**src/rtl/mc_pkg.sv**
```systemverilog
// Shared definitions for the multicycle MIPS-style control unit.
//   - opcode constants for the supported instruction set
//   - 4-bit state encoding (also exported on the debug state port)
//   - ALUOp, ALUSrcB and PCSource select codes
//   - is_mem_state(): states that issue a memory access and so can time out
package mc_pkg;

  // instruction[31:26] values
  localparam logic [5:0] OP_RTYPE = 6'b000000;
  localparam logic [5:0] OP_LW    = 6'b100011;
  localparam logic [5:0] OP_SW    = 6'b101011;
  localparam logic [5:0] OP_BEQ   = 6'b000100;
  localparam logic [5:0] OP_ADDI  = 6'b001000;
  localparam logic [5:0] OP_J     = 6'b000010;

  typedef enum logic [3:0] {
    S_FETCH    = 4'd0,
    S_DECODE   = 4'd1,
    S_MEMADR   = 4'd2,
    S_MEMRD    = 4'd3,
    S_MEMWB    = 4'd4,
    S_MEMWR    = 4'd5,
    S_RTYPE_EX = 4'd6,
    S_RTYPE_WB = 4'd7,
    S_BEQ      = 4'd8,
    S_ADDI_EX  = 4'd9,
    S_ADDI_WB  = 4'd10,
    S_JUMP     = 4'd11,
    S_TRAP     = 4'd12
  } state_t;

  // ALU operation requested from the ALU control
  localparam logic [1:0] ALUOP_ADD   = 2'b00;
  localparam logic [1:0] ALUOP_SUB   = 2'b01;
  localparam logic [1:0] ALUOP_FUNCT = 2'b10;

  // ALU B-operand selects
  localparam logic [1:0] SRCB_REG    = 2'b00;
  localparam logic [1:0] SRCB_FOUR   = 2'b01;
  localparam logic [1:0] SRCB_IMM    = 2'b10;
  localparam logic [1:0] SRCB_IMMSH  = 2'b11;

  // next-PC selects
  localparam logic [1:0] PCSRC_ALU   = 2'b00;
  localparam logic [1:0] PCSRC_ALUOUT = 2'b01;
  localparam logic [1:0] PCSRC_JUMP  = 2'b10;

  function automatic logic is_mem_state(input state_t s);
    return (s == S_FETCH) || (s == S_MEMRD) || (s == S_MEMWR);
  endfunction

endpackage

```
**src/rtl/multicycle_control.sv**
```systemverilog
// Multicycle datapath controller (FETCH/DECODE/execute sequence).
// Ports:
//   clk, rst          clock and synchronous active-high reset
//   opcode[5:0]       instruction[31:26], sampled only in DECODE
//   mem_ready         memory finishes the current access this cycle
//   PCWrite .. RegDst 1-bit datapath enables/selects
//   ALUOp, ALUSrcB, PCSource  2-bit datapath selects
//   state[3:0]        current state (debug)
//   trap              sticky: illegal opcode or memory wait timeout
// A memory state that sees mem_ready low for WAIT_LIMIT+1 consecutive
// cycles moves to TRAP, where every control is 0 until reset.
module multicycle_control
  import mc_pkg::*;
#(
  parameter int WAIT_LIMIT = 15
) (
  input  logic       clk,
  input  logic       rst,
  input  logic [5:0] opcode,
  input  logic       mem_ready,
  output logic       PCWrite,
  output logic       PCWriteCond,
  output logic       IorD,
  output logic       MemRead,
  output logic       MemWrite,
  output logic       MemtoReg,
  output logic       IRWrite,
  output logic       ALUSrcA,
  output logic       RegWrite,
  output logic       RegDst,
  output logic [1:0] ALUOp,
  output logic [1:0] ALUSrcB,
  output logic [1:0] PCSource,
  output logic [3:0] state,
  output logic       trap
);

  localparam int CW = (WAIT_LIMIT < 1) ? 1 : $clog2(WAIT_LIMIT + 1);
  localparam logic [CW-1:0] WAIT_MAX = CW'(WAIT_LIMIT);

  state_t          state_reg, state_next;
  logic [CW-1:0]   wait_cnt_reg, wait_cnt_next;
  logic [5:0]      opcode_reg;
  logic            trap_reg;
  logic            timeout;

  // Counter has reached the limit and memory is still not ready.
  assign timeout = is_mem_state(state_reg) && !mem_ready && (wait_cnt_reg == WAIT_MAX);

  // ---------------------------------------------------------------- state
  always_ff @(posedge clk) begin
    if (rst) begin
      state_reg    <= S_FETCH;
      wait_cnt_reg <= '0;
      opcode_reg   <= '0;
      trap_reg     <= 1'b0;
    end else begin
      state_reg    <= state_next;
      wait_cnt_reg <= wait_cnt_next;
      if (state_reg == S_DECODE) begin
        opcode_reg <= opcode;
      end
      if (state_next == S_TRAP) begin
        trap_reg <= 1'b1;
      end
    end
  end

  // ------------------------------------------------------------ next state
  always_comb begin
    state_next = state_reg;
    case (state_reg)
      S_FETCH: begin
        if (mem_ready)    state_next = S_DECODE;
        else if (timeout) state_next = S_TRAP;
      end
      S_DECODE: begin
        case (opcode)
          OP_RTYPE:     state_next = S_RTYPE_EX;
          OP_LW, OP_SW: state_next = S_MEMADR;
          OP_BEQ:       state_next = S_BEQ;
          OP_ADDI:      state_next = S_ADDI_EX;
          OP_J:         state_next = S_JUMP;
          default:      state_next = S_TRAP;
        endcase
      end
      // opcode input has moved on by now; use the copy taken in DECODE
      S_MEMADR:   state_next = (opcode_reg == OP_LW) ? S_MEMRD : S_MEMWR;
      S_MEMRD: begin
        if (mem_ready)    state_next = S_MEMWB;
        else if (timeout) state_next = S_TRAP;
      end
      S_MEMWB:    state_next = S_FETCH;
      S_MEMWR: begin
        if (mem_ready)    state_next = S_FETCH;
        else if (timeout) state_next = S_TRAP;
      end
      S_RTYPE_EX: state_next = S_RTYPE_WB;
      S_RTYPE_WB: state_next = S_FETCH;
      S_BEQ:      state_next = S_FETCH;
      S_ADDI_EX:  state_next = S_ADDI_WB;
      S_ADDI_WB:  state_next = S_FETCH;
      S_JUMP:     state_next = S_FETCH;
      S_TRAP:     state_next = S_TRAP;
      default:    state_next = S_TRAP;
    endcase
  end

  // Wait counter: counts only while stalled in the same memory state.
  // Any transition (including entry to a memory state) or mem_ready=1
  // leaves it at zero.
  always_comb begin
    wait_cnt_next = '0;
    if (is_mem_state(state_reg) && !mem_ready && (state_next == state_reg)) begin
      wait_cnt_next = wait_cnt_reg + 1'b1;
    end
  end

  // --------------------------------------------------------------- outputs
  always_comb begin
    PCWrite     = 1'b0;
    PCWriteCond = 1'b0;
    IorD        = 1'b0;
    MemRead     = 1'b0;
    MemWrite    = 1'b0;
    MemtoReg    = 1'b0;
    IRWrite     = 1'b0;
    ALUSrcA     = 1'b0;
    RegWrite    = 1'b0;
    RegDst      = 1'b0;
    ALUOp       = ALUOP_ADD;
    ALUSrcB     = SRCB_REG;
    PCSource    = PCSRC_ALU;
    case (state_reg)
      S_FETCH: begin
        MemRead = 1'b1;
        ALUSrcB = SRCB_FOUR;
        // PC+4 and IR are captured only when the fetch actually completes
        IRWrite = mem_ready;
        PCWrite = mem_ready;
      end
      S_DECODE: begin
        ALUSrcB = SRCB_IMMSH;
      end
      S_MEMADR, S_ADDI_EX: begin
        ALUSrcA = 1'b1;
        ALUSrcB = SRCB_IMM;
      end
      S_MEMRD: begin
        MemRead = 1'b1;
        IorD    = 1'b1;
      end
      S_MEMWB: begin
        RegWrite = 1'b1;
        MemtoReg = 1'b1;
      end
      S_MEMWR: begin
        MemWrite = 1'b1;
        IorD     = 1'b1;
      end
      S_RTYPE_EX: begin
        ALUSrcA = 1'b1;
        ALUOp   = ALUOP_FUNCT;
      end
      S_RTYPE_WB: begin
        RegWrite = 1'b1;
        RegDst   = 1'b1;
      end
      S_BEQ: begin
        ALUSrcA     = 1'b1;
        ALUOp       = ALUOP_SUB;
        PCWriteCond = 1'b1;
        PCSource    = PCSRC_ALUOUT;
      end
      S_ADDI_WB: begin
        RegWrite = 1'b1;
      end
      S_JUMP: begin
        PCWrite  = 1'b1;
        PCSource = PCSRC_JUMP;
      end
      default: ;
    endcase
  end

  assign state = state_reg;
  assign trap  = trap_reg;

endmodule

```
**config.mk**
```make
export PLATFORM = ihp-sg13g2
export DESIGN_NAME = multicycle_control
export DESIGN_NICKNAME = d
export VERILOG_FILES = /design/src/rtl/mc_pkg.sv /design/src/rtl/multicycle_control.sv
export SDC_FILE = /design/constraint.sdc
export NUM_CORES = 1
export LEC_CHECK = 0
export BUFFER_PORTS_ARGS = -buffer_cell sg13g2_buf_2
export CAP_MARGIN = 20
export CORE_AREA = 24 24 87 90
export CTS_BUF_LIST = sg13g2_buf_8
export DETAILED_ROUTE_END_ITERATION = 10
export DIE_AREA = 0 0 111 114
export GPL_TIMING_DRIVEN = 0
export PLACE_DENSITY_LB_ADDON = 0.05
export RECOVER_POWER = 100
export REMOVE_ABC_BUFFERS = 1
export SETUP_SLACK_MARGIN = 0.4
export SYNTH_ARGS = -nofsm -noshare
export SYNTH_HDL_FRONTEND = slang
export SYNTH_SLANG_ARGS = --single-unit
```
**constraint.sdc**
```tcl
create_clock -name clk -period 1.1 [get_ports clk]
set_input_delay 0 -clock clk [delete_from_list [all_inputs] [get_ports clk]]
set_output_delay 0 -clock clk [all_outputs]
set_load 0.05 [all_outputs]
```
Yosys cells after proc, flatten, opt, wreduce, memory -nomap -nowiden:

Cells that the tools add are included.

* reduce and logical (&&, ||, !) cells: 16
* equal/unequal tests: 20
* add/subtract/negate cells: 1
* multiplexer cells: 20
* bitwise operators: 1

Operators with widths (count)
* $pmux W4 S8: 1
* $eq A4 B4 Y1 const B: 6
* $pmux W4 S5: 1
* $eq A6 B6 Y1 const B: 3
* $eq A4 B3 Y1 const B: 4
* $mux W4: 4
* $reduce_or A2 Y1: 5
* $mux W1: 9
* $eq A4 B2 Y1 const B: 2
* $pmux W2 S2: 2
* $eq A6 B2 Y1 const B: 1
* $eq A6 B3 Y1 const B: 1
* $eq A6 B4 Y1 const B: 1
* $logic_not A6 Y1: 1
* $pmux W2 S3: 1
* $reduce_or A5 Y1: 1
* $add A4 B1 Y4 const B: 1
* $eq A4 B1 Y1 const B: 1
* $eq A4 B4 Y1: 1
* $logic_not A4 Y1: 1
* $reduce_or A4 Y1: 1
* $logic_and A1 B1 Y1: 3
* $mux W3: 1
* $reduce_or A3 Y1: 1
* other kinds (4): 5

* output and inout bits: 21
* word-level logic and storage cells: 62
* bits in registers: 15

Depth between registers and ports, before layout:

Gate-level depths: netlist (run 1).

* word-level depth: 12
* mapped depth: 6

Worst setup path before layout (run 1):

No wires, ideal clock.

* kind: reg-to-reg
* start: register state_reg[1] (netlist: state[1])
* end: register state_reg[0] (netlist: state[0])
* required time: 974 ps
* library setup time: 126 ps
* buffers on the path: 1
* cell stages (with the launch flop): 6
* data arrival time: 1415 ps
* setup slack: -441 ps
* cell sequence: dfrbpq_1 -> buf_1 -> xnor2_1 -> nor3_1 -> a21oi_1 -> a21oi_1

* longest elaborated chain between the ends: 8
* elaborated cells between the ends (all ways): 22

RTL lines
* start, declared: RTL line multicycle_control.sv:41 `state_t state_reg, state_next;`
* start signal, assigned: RTL line multicycle_control.sv:58 `state_reg <= state_next;`
* $eq A4 B2 Y1 or $logic_not A4 Y1 (tied branches): RTL line mc_pkg.sv:49, multicycle_control.sv:72
* $logic_or A1 B1 Y1 (2 in a row): RTL line mc_pkg.sv:49 `return (s == S_FETCH) || (s == S_MEMRD) || (s == S_MEMWR);`
* $logic_and A1 B1 Y1 (2 in a row): RTL line multicycle_control.sv:48 `assign timeout = is_mem_state(state_reg) && !mem_ready && (wait_cnt_reg == WAIT_MAX);`
* $mux W4: RTL line multicycle_control.sv:75, multicycle_control.sv:91, multicycle_control.sv:96
* $mux W4, on equally long branches: RTL line multicycle_control.sv:74, multicycle_control.sv:90, multicycle_control.sv:95
* $pmux W4 S8 *: RTL line multicycle_control.sv:72 `case (state_reg)`

Mark *: on every way between the ends. The rest lies on a longest branch, timed or not.
A chain may end at the register's enable or synchronous reset.

Final worst setup path (run 1):

* start: register state_reg[1] (netlist: state[1])
* end: register trap_reg (netlist: trap)

* longest elaborated chain between the ends: 9
* elaborated cells between the ends (all ways): 23

RTL lines
* $eq A4 B2 Y1 or $logic_not A4 Y1 (tied branches): RTL line mc_pkg.sv:49, multicycle_control.sv:72
* $logic_or A1 B1 Y1 (2 in a row): RTL line mc_pkg.sv:49
* $logic_and A1 B1 Y1 (2 in a row): RTL line multicycle_control.sv:48
* $mux W4: RTL line multicycle_control.sv:75, multicycle_control.sv:91, multicycle_control.sv:96
* $mux W4, on equally long branches: RTL line multicycle_control.sv:74, multicycle_control.sv:90, multicycle_control.sv:95
* $pmux W4 S8 *: RTL line multicycle_control.sv:72
* $eq A4 B4 Y1 *: RTL line multicycle_control.sv:63 `if (state_next == S_TRAP) begin`
* end signal, assigned: RTL line multicycle_control.sv:56 `trap_reg <= 1'b0;`
* end signal, assigned: RTL line multicycle_control.sv:64 `trap_reg <= 1'b1;`
* end, declared: RTL line multicycle_control.sv:44 `logic trap_reg;`

Marked as above.

==> reports/qor.csv, run 1 <==
metric,value,unit
Fin. Hold Viols,0,
synth-to-layout area growth,64.7,%
WP buf/inv,1,
post-synthesis register bit count,15,
worst setup margin,-0.0443,ns
Largest register FFs,6,
Final period util,104,%
IO buf count,29,
ys flop type,dfrbpq_1,
total number of yosys warnings,1,
Ant. Diodes,0,
max-fanout violation count,0,
clock root cell,buf_8,
failing checks,setup timing,
P_int,1.30,mW
"critical path fanouts, max",5,
setup violators final,1,
share of cells above drive strength 1,41.6,%
die width,111,um
switching portion of total power,25.1,%
register area share after synthesis,39.0,%
# placed instances,186,
slew margin rel.,89.7,%
Metal3 routed WL,2.50,mm
TritonCTS Buffers,5,
cts hold-fix bufs,0,
max incr delay on CP,0.23,ns
Synth Cell Area,1880,um^2
clk_skew,0.00165,ns
DRT Wirelength,6.60,mm
Yosys cell types,29,
unrepaired setup endpoints after global routing,yes,
WP data arrival,1.12,ns
DR vias,1455,
number of global-route vias before repair,1229,
via/cell ratio,6.44,
Startpoint Class,flop,
Rows,16,
well tap count,0,
fmax,874,MHz
Core Region,3800,um^2
Clock Power Share,27.7,%
maximum VDD drop,7.92,mV
clock latency on the worst-skew pair,0.14,ns
Die ar.,12700,um^2
Leak Pwr,75.4,nW
GR Overflow Total,0,
Final Critical Period,1.14,ns
First DRT Iteration DRCs,200,
HPWL Detailed,3.39,mm
synthesized instance count,141,
die height,114,um
Seq pwr share,45.4,%
Initial Util,49.5,%
crit end category,flop,
initial antenna violation count,0,
# IOs,30,
Tightest Pin Transition,0.258,ns
Final ANT Viol Nets,0,
Power Dens Cells,561,nW/um^2
WL Metal4,747,um
most frequent cells in the layout,"buf_2 (26), buf_1 (26), buf_8 (23)",
Avg WL per Cell,29.2,um
First-pass DRT Iterations,4,
Clock Sink Count,15,
GRT Resource Usage Total,5.83,%
max-cap viol count,0,
final max-slew violation count,0,
Total Nets Final,236,
Max clock buf depth,2,
first-pass GRT wire length,7.91,mm
WL Metal2,3.30,mm
"Cell Count, Final, Fillers Out",226,
"CP delay by family, top",simple AND/OR/NAND/NOR gates,
# DRC,0,
critical-path cell list,buf_8 -> nor2b_1 -> nor2_1 -> a21oi_1 -> nor4_2 -> a221oi_1,
pin count of the biggest net entering global routing,9,
HP Class,input port to flop,
Critical Path RT,1.08,ns
Clock transition at path regs,0.02,ns
"slowest stage cell, crit path",nor2b_1,
"Core Util, Final",81.6,%
CP Class,flop to flop,
syn_area_per_cell,13.4,um^2
Comb pwr share,26.8,%
CTS tree,built,
outcome,"complete, but fails checks",
Switch Pwr,438,uW
gp weighted congestion,0.532,
CTS H-tree lvls,2,
-- area by class of cell --
| cell class | count | area (um^2) |
|---|---|---|
| fillers | 143 | 700 |
| multi-input cells | 113 | 1200 |
| repair buffers | 72 | 878 |
| inverters | 5 | 41.7 |
| clock inverters | 1 | 5.44 |
| clock buffers | 5 | 118 |
| tie cells | 15 | 109 |
| flip-flops and latches | 15 | 746 |
-- synth_stat cells (all sizes together) (5+ instances only) --
cell	n	share of area, %
inv	5	1.4
nand3	5	2.4
buf	7	3.8
a21oi	13	6.3
nor3	11	5.3
or2	6	2.9
nor2	17	6.7
nor2b	6	3.1
nand2	22	8.5
dfrbpq	15	39
o21ai	7	3.4
-- kinds of logic (layout without fill, tap and decap cells) --
| kind of cell | Yosys count | after routing | synth area share, % |
|---|---|---|---|
| buffers and inverters | 12 | 83 | 5.20 |
| xor gates and xnor gates | 5 | 5 | 3.85 |
| AOI/OAI and AO/OA | 25 | 25 | 13.2 |
| DFF | 15 | 15 | 39.0 |
| muxes | 1 | 1 | 0.963 |
| other | 1 | 15 | 0.385 |
| and+or+nand+nor | 82 | 82 | 37.4 |
-- power groups by stage --
stage | clock network (mW) | registers (mW) | logic (mW)
floorplan | 0 | 0.814 | 0.176
global placement | 0 | 0.803 | 0.270
detailed placement | 0 | 0.792 | 0.295
CTS | 0.490 | 0.789 | 0.407
global route | 0.508 | 0.792 | 0.492
finish | 0.483 | 0.791 | 0.467
-- metrics by stage --
stage                     setup slack, ns  total power, mW  TNS [ns]  area (um^2)  hold slack [ns]
after floorplan                    -0.432            0.990     -2.29         1910           0.0527
after global placement             -0.132             1.07    -0.149         2180            0.190
after detailed placement           -0.185             1.09    -0.402         2240            0.193
after CTS                           0.139             1.69         0         2960           0.0487
after global routing              -0.0723             1.79    -0.132         3100           0.0585
final                             -0.0443             1.74   -0.0443         3100           0.0517
-- tightest hold or removal path: stages --
cell     delay (ns)
buf_2          0.07
nand2_1        0.03
a21oi_1        0.05
-- path summary, 6_finish.rpt --
kind                 startpoint       endpoint  slack [ns]  depth (start not counted)
setup reg to reg       state[1]           trap       -0.04                          6
hold reg to reg   opcode_reg[4]  opcode_reg[4]        0.30                          2
hold / removal        opcode[4]  opcode_reg[4]        0.05                          3
setup / recovery       state[1]           trap       -0.04                          6
-- per-layer routing --
layer	track usage, %	share of wire (%)
Metal5	0	0.61
Metal2	16.2	50
Metal3	7.87	38
Metal4	0.501	11
-- repair_timing --
item / in CTS / in global routing
setup buffers: 21 / 13
pin swaps: 27 / 12
endpoints found under the hold margin: 0 / 0
setup endpoints to repair: 32 / 31
resized for setup: 81 / 27
Power figures use the tool's default switching activity.
==> inputs of run 2 (changes only) <==
--- a/config.mk
+++ b/config.mk
@@ -7,10 +7,10 @@
 export LEC_CHECK = 0
 export BUFFER_PORTS_ARGS = -buffer_cell sg13g2_buf_2
 export CAP_MARGIN = 20
-export CORE_AREA = 24 24 87 90
+export CORE_AREA = 24 24 94 97
 export CTS_BUF_LIST = sg13g2_buf_8
 export DETAILED_ROUTE_END_ITERATION = 10
-export DIE_AREA = 0 0 111 114
+export DIE_AREA = 0 0 118 121
 export GPL_TIMING_DRIVEN = 0
 export PLACE_DENSITY_LB_ADDON = 0.05
 export RECOVER_POWER = 100
==> run 2 against run 1 <==
  * The run now ends clean
  * Die area rose by 13%
  * Global-route usage fell by 0.47 points
  * Critical path depth increased by 1
  * Wire length down 2.4%
  * Clock-buffer cell count unchanged
  * Non-clock buffer count is 13 higher
  * First-iteration DRC count shrank 41%
  * Combinational power rose by 14%
  * Register-to-register slack better by 0.06 ns
  * Flip-flop and latch count did not move
  * Utilization decreased by 9.9 points
  * Critical path type unchanged
  * Critical endpoint is now state[3]
  * Largest power group unchanged
  * Highest routed layer is now Metal4
==> reports/qor.csv, run 2 (synthesis gave the netlist of run 1 again) <==
metric,value,unit,change
IO buf count,29,,unchanged
Core Region,4740,um^2,+25%
die height,121,um,+6.1%
WP data arrival,1.10,ns,-0.02 ns
CTS tree,built,,
crit end category,flop,,
DRT Wirelength,6.44,mm,-2.4%
synth-to-layout area growth,80.3,%,
share of cells above drive strength 1,40.2,%,-1.4 points
WP buf/inv,2,,+1
Total Nets Final,249,,+5.5%
First DRT Iteration DRCs,118,,-41%
"CP delay by family, top",simple AND/OR/NAND/NOR gates,,
well tap count,0,,unchanged
fmax,922,MHz,+5.5%
Final ANT Viol Nets,0,,unchanged
GR Overflow Total,0,,unchanged
Die ar.,14300,um^2,+13%
gp weighted congestion,0.509,,-4.4%
outcome,completed,,
HPWL Detailed,3.48,mm,+2.7%
number of global-route vias before repair,1241,,+0.98%
HP Class,input port to flop,,
clock root cell,buf_8,,
setup TNS,0,ns,+0.0443 ns
clk_skew,0.00198,ns,+0.000333 ns
GRT Resource Usage Total,5.36,%,-0.47 points
unrepaired setup endpoints after global routing,yes,,
Initial Util,39.8,%,-9.8 points
# IOs,30,,unchanged
Ant. Diodes,0,,unchanged
CP Class,flop to flop,,
Power Dens Cells,535,nW/um^2,-4.7%
Final Critical Period,1.09,ns,-0.0593 ns
final max-slew violation count,0,,unchanged
Final period util,98.6,%,-5.4 points
"commonest non-fill, non-tap cell in the layout",buf_8,,
initial antenna violation count,0,,unchanged
# placed instances,186,,unchanged
Startpoint Class,flop,,
DR vias,1397,,-4.0%
clock latency on the worst-skew pair,0.14,ns,about the same
Max clock buf depth,2,,unchanged
worst setup margin,0.0150,ns,+0.0593 ns
Tot Pwr,1.82,mW,+4.3%
Tightest Pin Transition,0.231,ns,-0.0271 ns
pin count of the biggest net entering global routing,9,,unchanged
"critical path fanouts, max",5,,unchanged
Leak Pwr,118,nW,+57%
maximum VDD drop,5.34,mV,-33%
Fin. Hold Viols,0,,unchanged
die width,118,um,+6.3%
# DRC,0,,unchanged
first-pass GRT wire length,8.23,mm,+4.0%
most frequent cells in the layout,"buf_8 (37), buf_1 (33), nand2_1 (18), buf_2 (18), tiehi (15)",,
TritonCTS Buffers,5,,unchanged
max-cap viol count,0,,unchanged
Rows,18,,+2
setup violators final,0,,-1
"Cell Count, Final, Fillers Out",239,,+5.8%
Setup WS pre-CTS,-0.270,ns,-0.0850 ns
slew margin rel.,90.8,%,+1.1 points
"slowest stage cell, crit path",dfrbpq_1,,
Critical Path RT,1.12,ns,+0.04 ns
Largest register FFs,6,,unchanged
CTS H-tree lvls,2,,unchanged
critical-path cell list,buf_8 -> nand2b_2 -> buf_1 -> nor2_1 -> a221oi_1 -> nand3_1 -> nor2b_1,,
Avg WL per Cell,26.9,um,-7.7%
First-pass DRT Iterations,4,,unchanged
max incr delay on CP,0.22,ns,about the same
Clock Sink Count,15,,unchanged
max-fanout violation count,0,,unchanged
via/cell ratio,5.85,,-9.2%
Clock transition at path regs,0.02,ns,about the same
-- run 2: cell count changes in the layout (fill, tap and decap cells not counted), moves of 3 or more --
cell,previous run,this run
nand2_1,15,18
nand2_2,7,4
buf_8,23,37
buf_2,26,18
buf_1,26,33
-- run 2: routing by layer --
layer	track usage [%]	part of all wire [%]	routed length [um]
Metal5	0	0	0
Metal4	0.271	13	809
Metal3	7.09	36	2320
Metal2	15.2	51	3310
-- run 2: layout make-up --
type,instances,area [um^2]
Clock inverter,1,5.44
Tie cell,15,109
Fill cell,220,1340
Sequential cell,15,742
Multi-Input combinational cell,113,1190
Inverter,5,41.7
Clock buffer,5,118
Timing Repair Buffer,85,1190
-- run 2: worst paths after layout --
| path | slack (ns) | start | cells after the start | end |
|---|---|---|---|---|
| worst max-delay path | 0.01 | state[1] | 7 | state[3] |
| worst min-delay path | 0.06 | opcode[4] | 3 | opcode_reg[4] |
| worst max register to register | 0.01 | state[1] | 7 | state[3] |
| worst min register to register | 0.30 | opcode_reg[4] | 2 | opcode_reg[4] |
-- run 2: timing repair --
item / CTS / global route
endpoints found under the setup margin: 32 / 33
hold buffers: 0 / 0
pin swaps: 21 / 23
resized for setup: 81 / 46
endpoints found under the hold margin: 0 / 0
setup buffers: 28 / 19
-- run 2: stage by stage --
step / hold WS, ns / util [%] / area [um^2]
2_1_floorplan: 0.0527 / - / 1910
3_3_place_gp: 0.197 / 46.0 / 2180
3_5_place_dp: 0.202 / 47.4 / 2240
4_1_cts: 0.0555 / 64.3 / 3040
5_1_grt: 0.0647 / 71.7 / 3400
6_report: 0.0579 / 71.7 / 3400
-- run 2: tightest hold or removal path, delay by kind of cell --
kind                   cells  cell delay (ns)
buffers and inverters      1             0.07
and+or+nand+nor            1             0.04
AOI/OAI and AO/OA          1             0.05
-- run 2: where the power goes --
group | total (mW) | internal, mW | switching (mW)
combinational | 0.531 | 0.245 | 0.285
clock | 0.496 | 0.336 | 0.160
sequential | 0.789 | 0.778 | 0.0112
total | 1.82 | 1.36 | 0.456
==> inputs of run 3 (changes only) <==
--- a/config.mk
+++ b/config.mk
@@ -7,12 +7,11 @@
 export LEC_CHECK = 0
 export BUFFER_PORTS_ARGS = -buffer_cell sg13g2_buf_2
 export CAP_MARGIN = 20
-export CORE_AREA = 24 24 94 97
+export CORE_AREA = 20 20 90 93
 export CTS_BUF_LIST = sg13g2_buf_8
 export DETAILED_ROUTE_END_ITERATION = 10
-export DIE_AREA = 0 0 118 121
+export DIE_AREA = 0 0 110 113
 export GPL_TIMING_DRIVEN = 0
-export PLACE_DENSITY_LB_ADDON = 0.05
 export RECOVER_POWER = 100
 export REMOVE_ABC_BUFFERS = 1
 export SETUP_SLACK_MARGIN = 0.4
==> constraint.sdc (replaced) <==
create_clock -name clk -period 1.3 [get_ports clk]
set_input_delay 0 -clock clk [delete_from_list [all_inputs] [get_ports clk]]
set_output_delay 0 -clock clk [all_outputs]
set_load 0.05 [all_outputs]
==> run 3 against run 2 <==
  * Die area down 13%
  * Register-to-register slack better by 0.19 ns
  * Critical path depth down 1
  * Clock power down 16%
  * Setup slack better by 0.18 ns
  * Wire length down 12%
  * Global-route usage up 0.36 points
  * Highest routed layer unchanged
==> reports/qor.csv, run 3 (synthesis gave the netlist of run 1 again) <==
metric,value,unit,change
outcome,completed,,
max incr delay on CP,0.21,ns,about the same
DR vias,1302,,-6.8%
Ant. Diodes,0,,unchanged
fmax,904,MHz,
HP Class,input port to flop,,
First DRT Iteration DRCs,151,,+28%
critical-path cell list,buf_1 -> inv_1 -> or2_1 -> o21ai_1 -> a21o_1 -> buf_1,,
number of global-route vias before repair,1147,,-7.6%
DRT Wirelength,5.66,mm,-12%
share of cells above drive strength 1,26.5,%,-14 points
Leak Pwr,138,nW,+17%
Max clock buf depth,2,,unchanged
CP most frequent cell,buf_1,,
WP buf/inv,3,,+1
Initial Util,39.8,%,unchanged
IO buf count,29,,unchanged
Final Critical Period,1.11,ns,
"commonest non-fill, non-tap cell in the layout",buf_1,,
Core Region,4740,um^2,unchanged
clk_skew,0.00306,ns,+0.00108 ns
die height,113,um,-6.6%
TritonCTS Buffers,5,,unchanged
worst setup margin,0.194,ns,+0.179 ns
Final ANT Viol Nets,0,,unchanged
Clock transition at path regs,0.02,ns,about the same
"slowest stage cell, crit path",buf_1,,
max-cap viol count,0,,unchanged
GR Overflow Total,0,,unchanged
well tap count,0,,unchanged
Fin. Hold Viols,0,,unchanged
# IOs,30,,unchanged
Final period util,85.1,%,
via/cell ratio,6.06,,+3.6%
slew margin rel.,90.5,%,-0.33 points
Clock Sink Count,15,,unchanged
cts hold-fix bufs,0,,unchanged
clock root cell,buf_8,,
CTS H-tree lvls,2,,unchanged
# placed instances,186,,unchanged
HPWL Detailed,3.43,mm,-1.3%
initial antenna violation count,0,,unchanged
final max-slew violation count,0,,unchanged
"critical path fanouts, max",5,,unchanged
Critical Path RT,1.30,ns,+0.18 ns
Setup WS pre-CTS,-0.0158,ns,+0.254 ns
gp weighted congestion,0.514,,+1.1%
Die ar.,12400,um^2,-13%
WP data arrival,1.11,ns,about the same
Multi-input gate area,1130,um^2,-5.3%
First-pass DRT Iterations,4,,unchanged
CP Class,flop to primary output,,
pin count of the biggest net entering global routing,9,,unchanged
crit end category,primary output,,
first-pass GRT wire length,7.61,mm,-7.5%
maximum VDD drop,4.59,mV,-14%
Power Dens Cells,505,nW/um^2,-5.5%
GRT Resource Usage Total,5.72,%,+0.36 points
Tightest Pin Transition,0.239,ns,+0.00817 ns
Rows,18,,unchanged
Avg WL per Cell,26.3,um,-2.3%
max-fanout violation count,0,,unchanged
"CP delay by family, top",buffers and inverters,,
Total Nets Final,225,,-9.6%
Largest register FFs,6,,unchanged
most frequent cells in the layout,"buf_1 (35), nand2_1 (17), buf_8 (15), tiehi (15), buf_2 (13)",,
register area,744,um^2,+0.24%
clock latency on the worst-skew pair,0.14,ns,about the same
"Cell Count, Final, Fillers Out",215,,-10%
# fillers,269,,+22%
unrepaired setup endpoints after global routing,yes,,
# DRC,0,,unchanged
die width,110,um,-6.8%
setup violators final,0,,unchanged
Startpoint Class,flop,,
CTS tree,built,,
Fin Hold WS,0.0584,ns,+0.000445 ns
synth-to-layout area growth,49.6,%,
run 3: cell count changes in the layout (fill, tap and decap cells not counted), sizes merged:
cell / previous run / this run
buf: 90 / 66
run 3: layout make-up:
class	count	area share, %
multi-input cells	113	40.1
flip-flops and latches	15	26.4
repair buffers	61	24.2
clock buffers	5	4.19
tie cells	15	3.86
inverters	5	1.03
clock inverters	1	0.193
run 3: repair_timing:
action,4_1_cts,5_1_grt
gates resized for setup,44,34
pin swaps,10,10
endpoints found under the setup margin,31,30
setup buffers,15,8
run 3: report_power, final:
group | internal, mW | total, mW | switching, mW
Combinational | 0.127 | 0.335 | 0.209
Clock | 0.284 | 0.419 | 0.135
Sequential | 0.659 | 0.669 | 0.0107
Total | 1.07 | 1.42 | 0.354
run 3: stage by stage:
stage / cell area, um^2 / setup TNS, ns / total power [mW] / util [%]
2_1_floorplan: 1910 / -1.01 / 0.837 / -
3_3_place_gp: 2180 / 0 / 0.910 / 46.0
3_5_place_dp: 2240 / -0.0158 / 0.920 / 47.4
4_1_cts: 2730 / 0 / 1.39 / 57.6
5_1_grt: 2820 / 0 / 1.47 / 59.5
6_report: 2820 / 0 / 1.42 / 59.5
run 3: worst paths after layout:
check,start,to,slack [ns],depth (start not counted)
worst max register to register,state[0],opcode_reg[0],0.20,8
worst min register to register,wait_cnt_reg[0],wait_cnt_reg[0],0.30,1
worst max-delay path,state[0],RegWrite,0.19,6
worst min-delay path,opcode[2],opcode_reg[2],0.06,3
run 3: worst min-delay path, cell delays in order:
cell and delay [ns]:
buf_2 0.07, nand2_1 0.04, a21oi_1 0.05
run 3: per-layer routing:
metal,up-vias,wire length [um],global-route usage (%)
Metal2,592,3180,17.5
Metal5,-,0,0
Metal1,632,-,-
Metal3,78,1900,6.98
Metal4,0,583,0
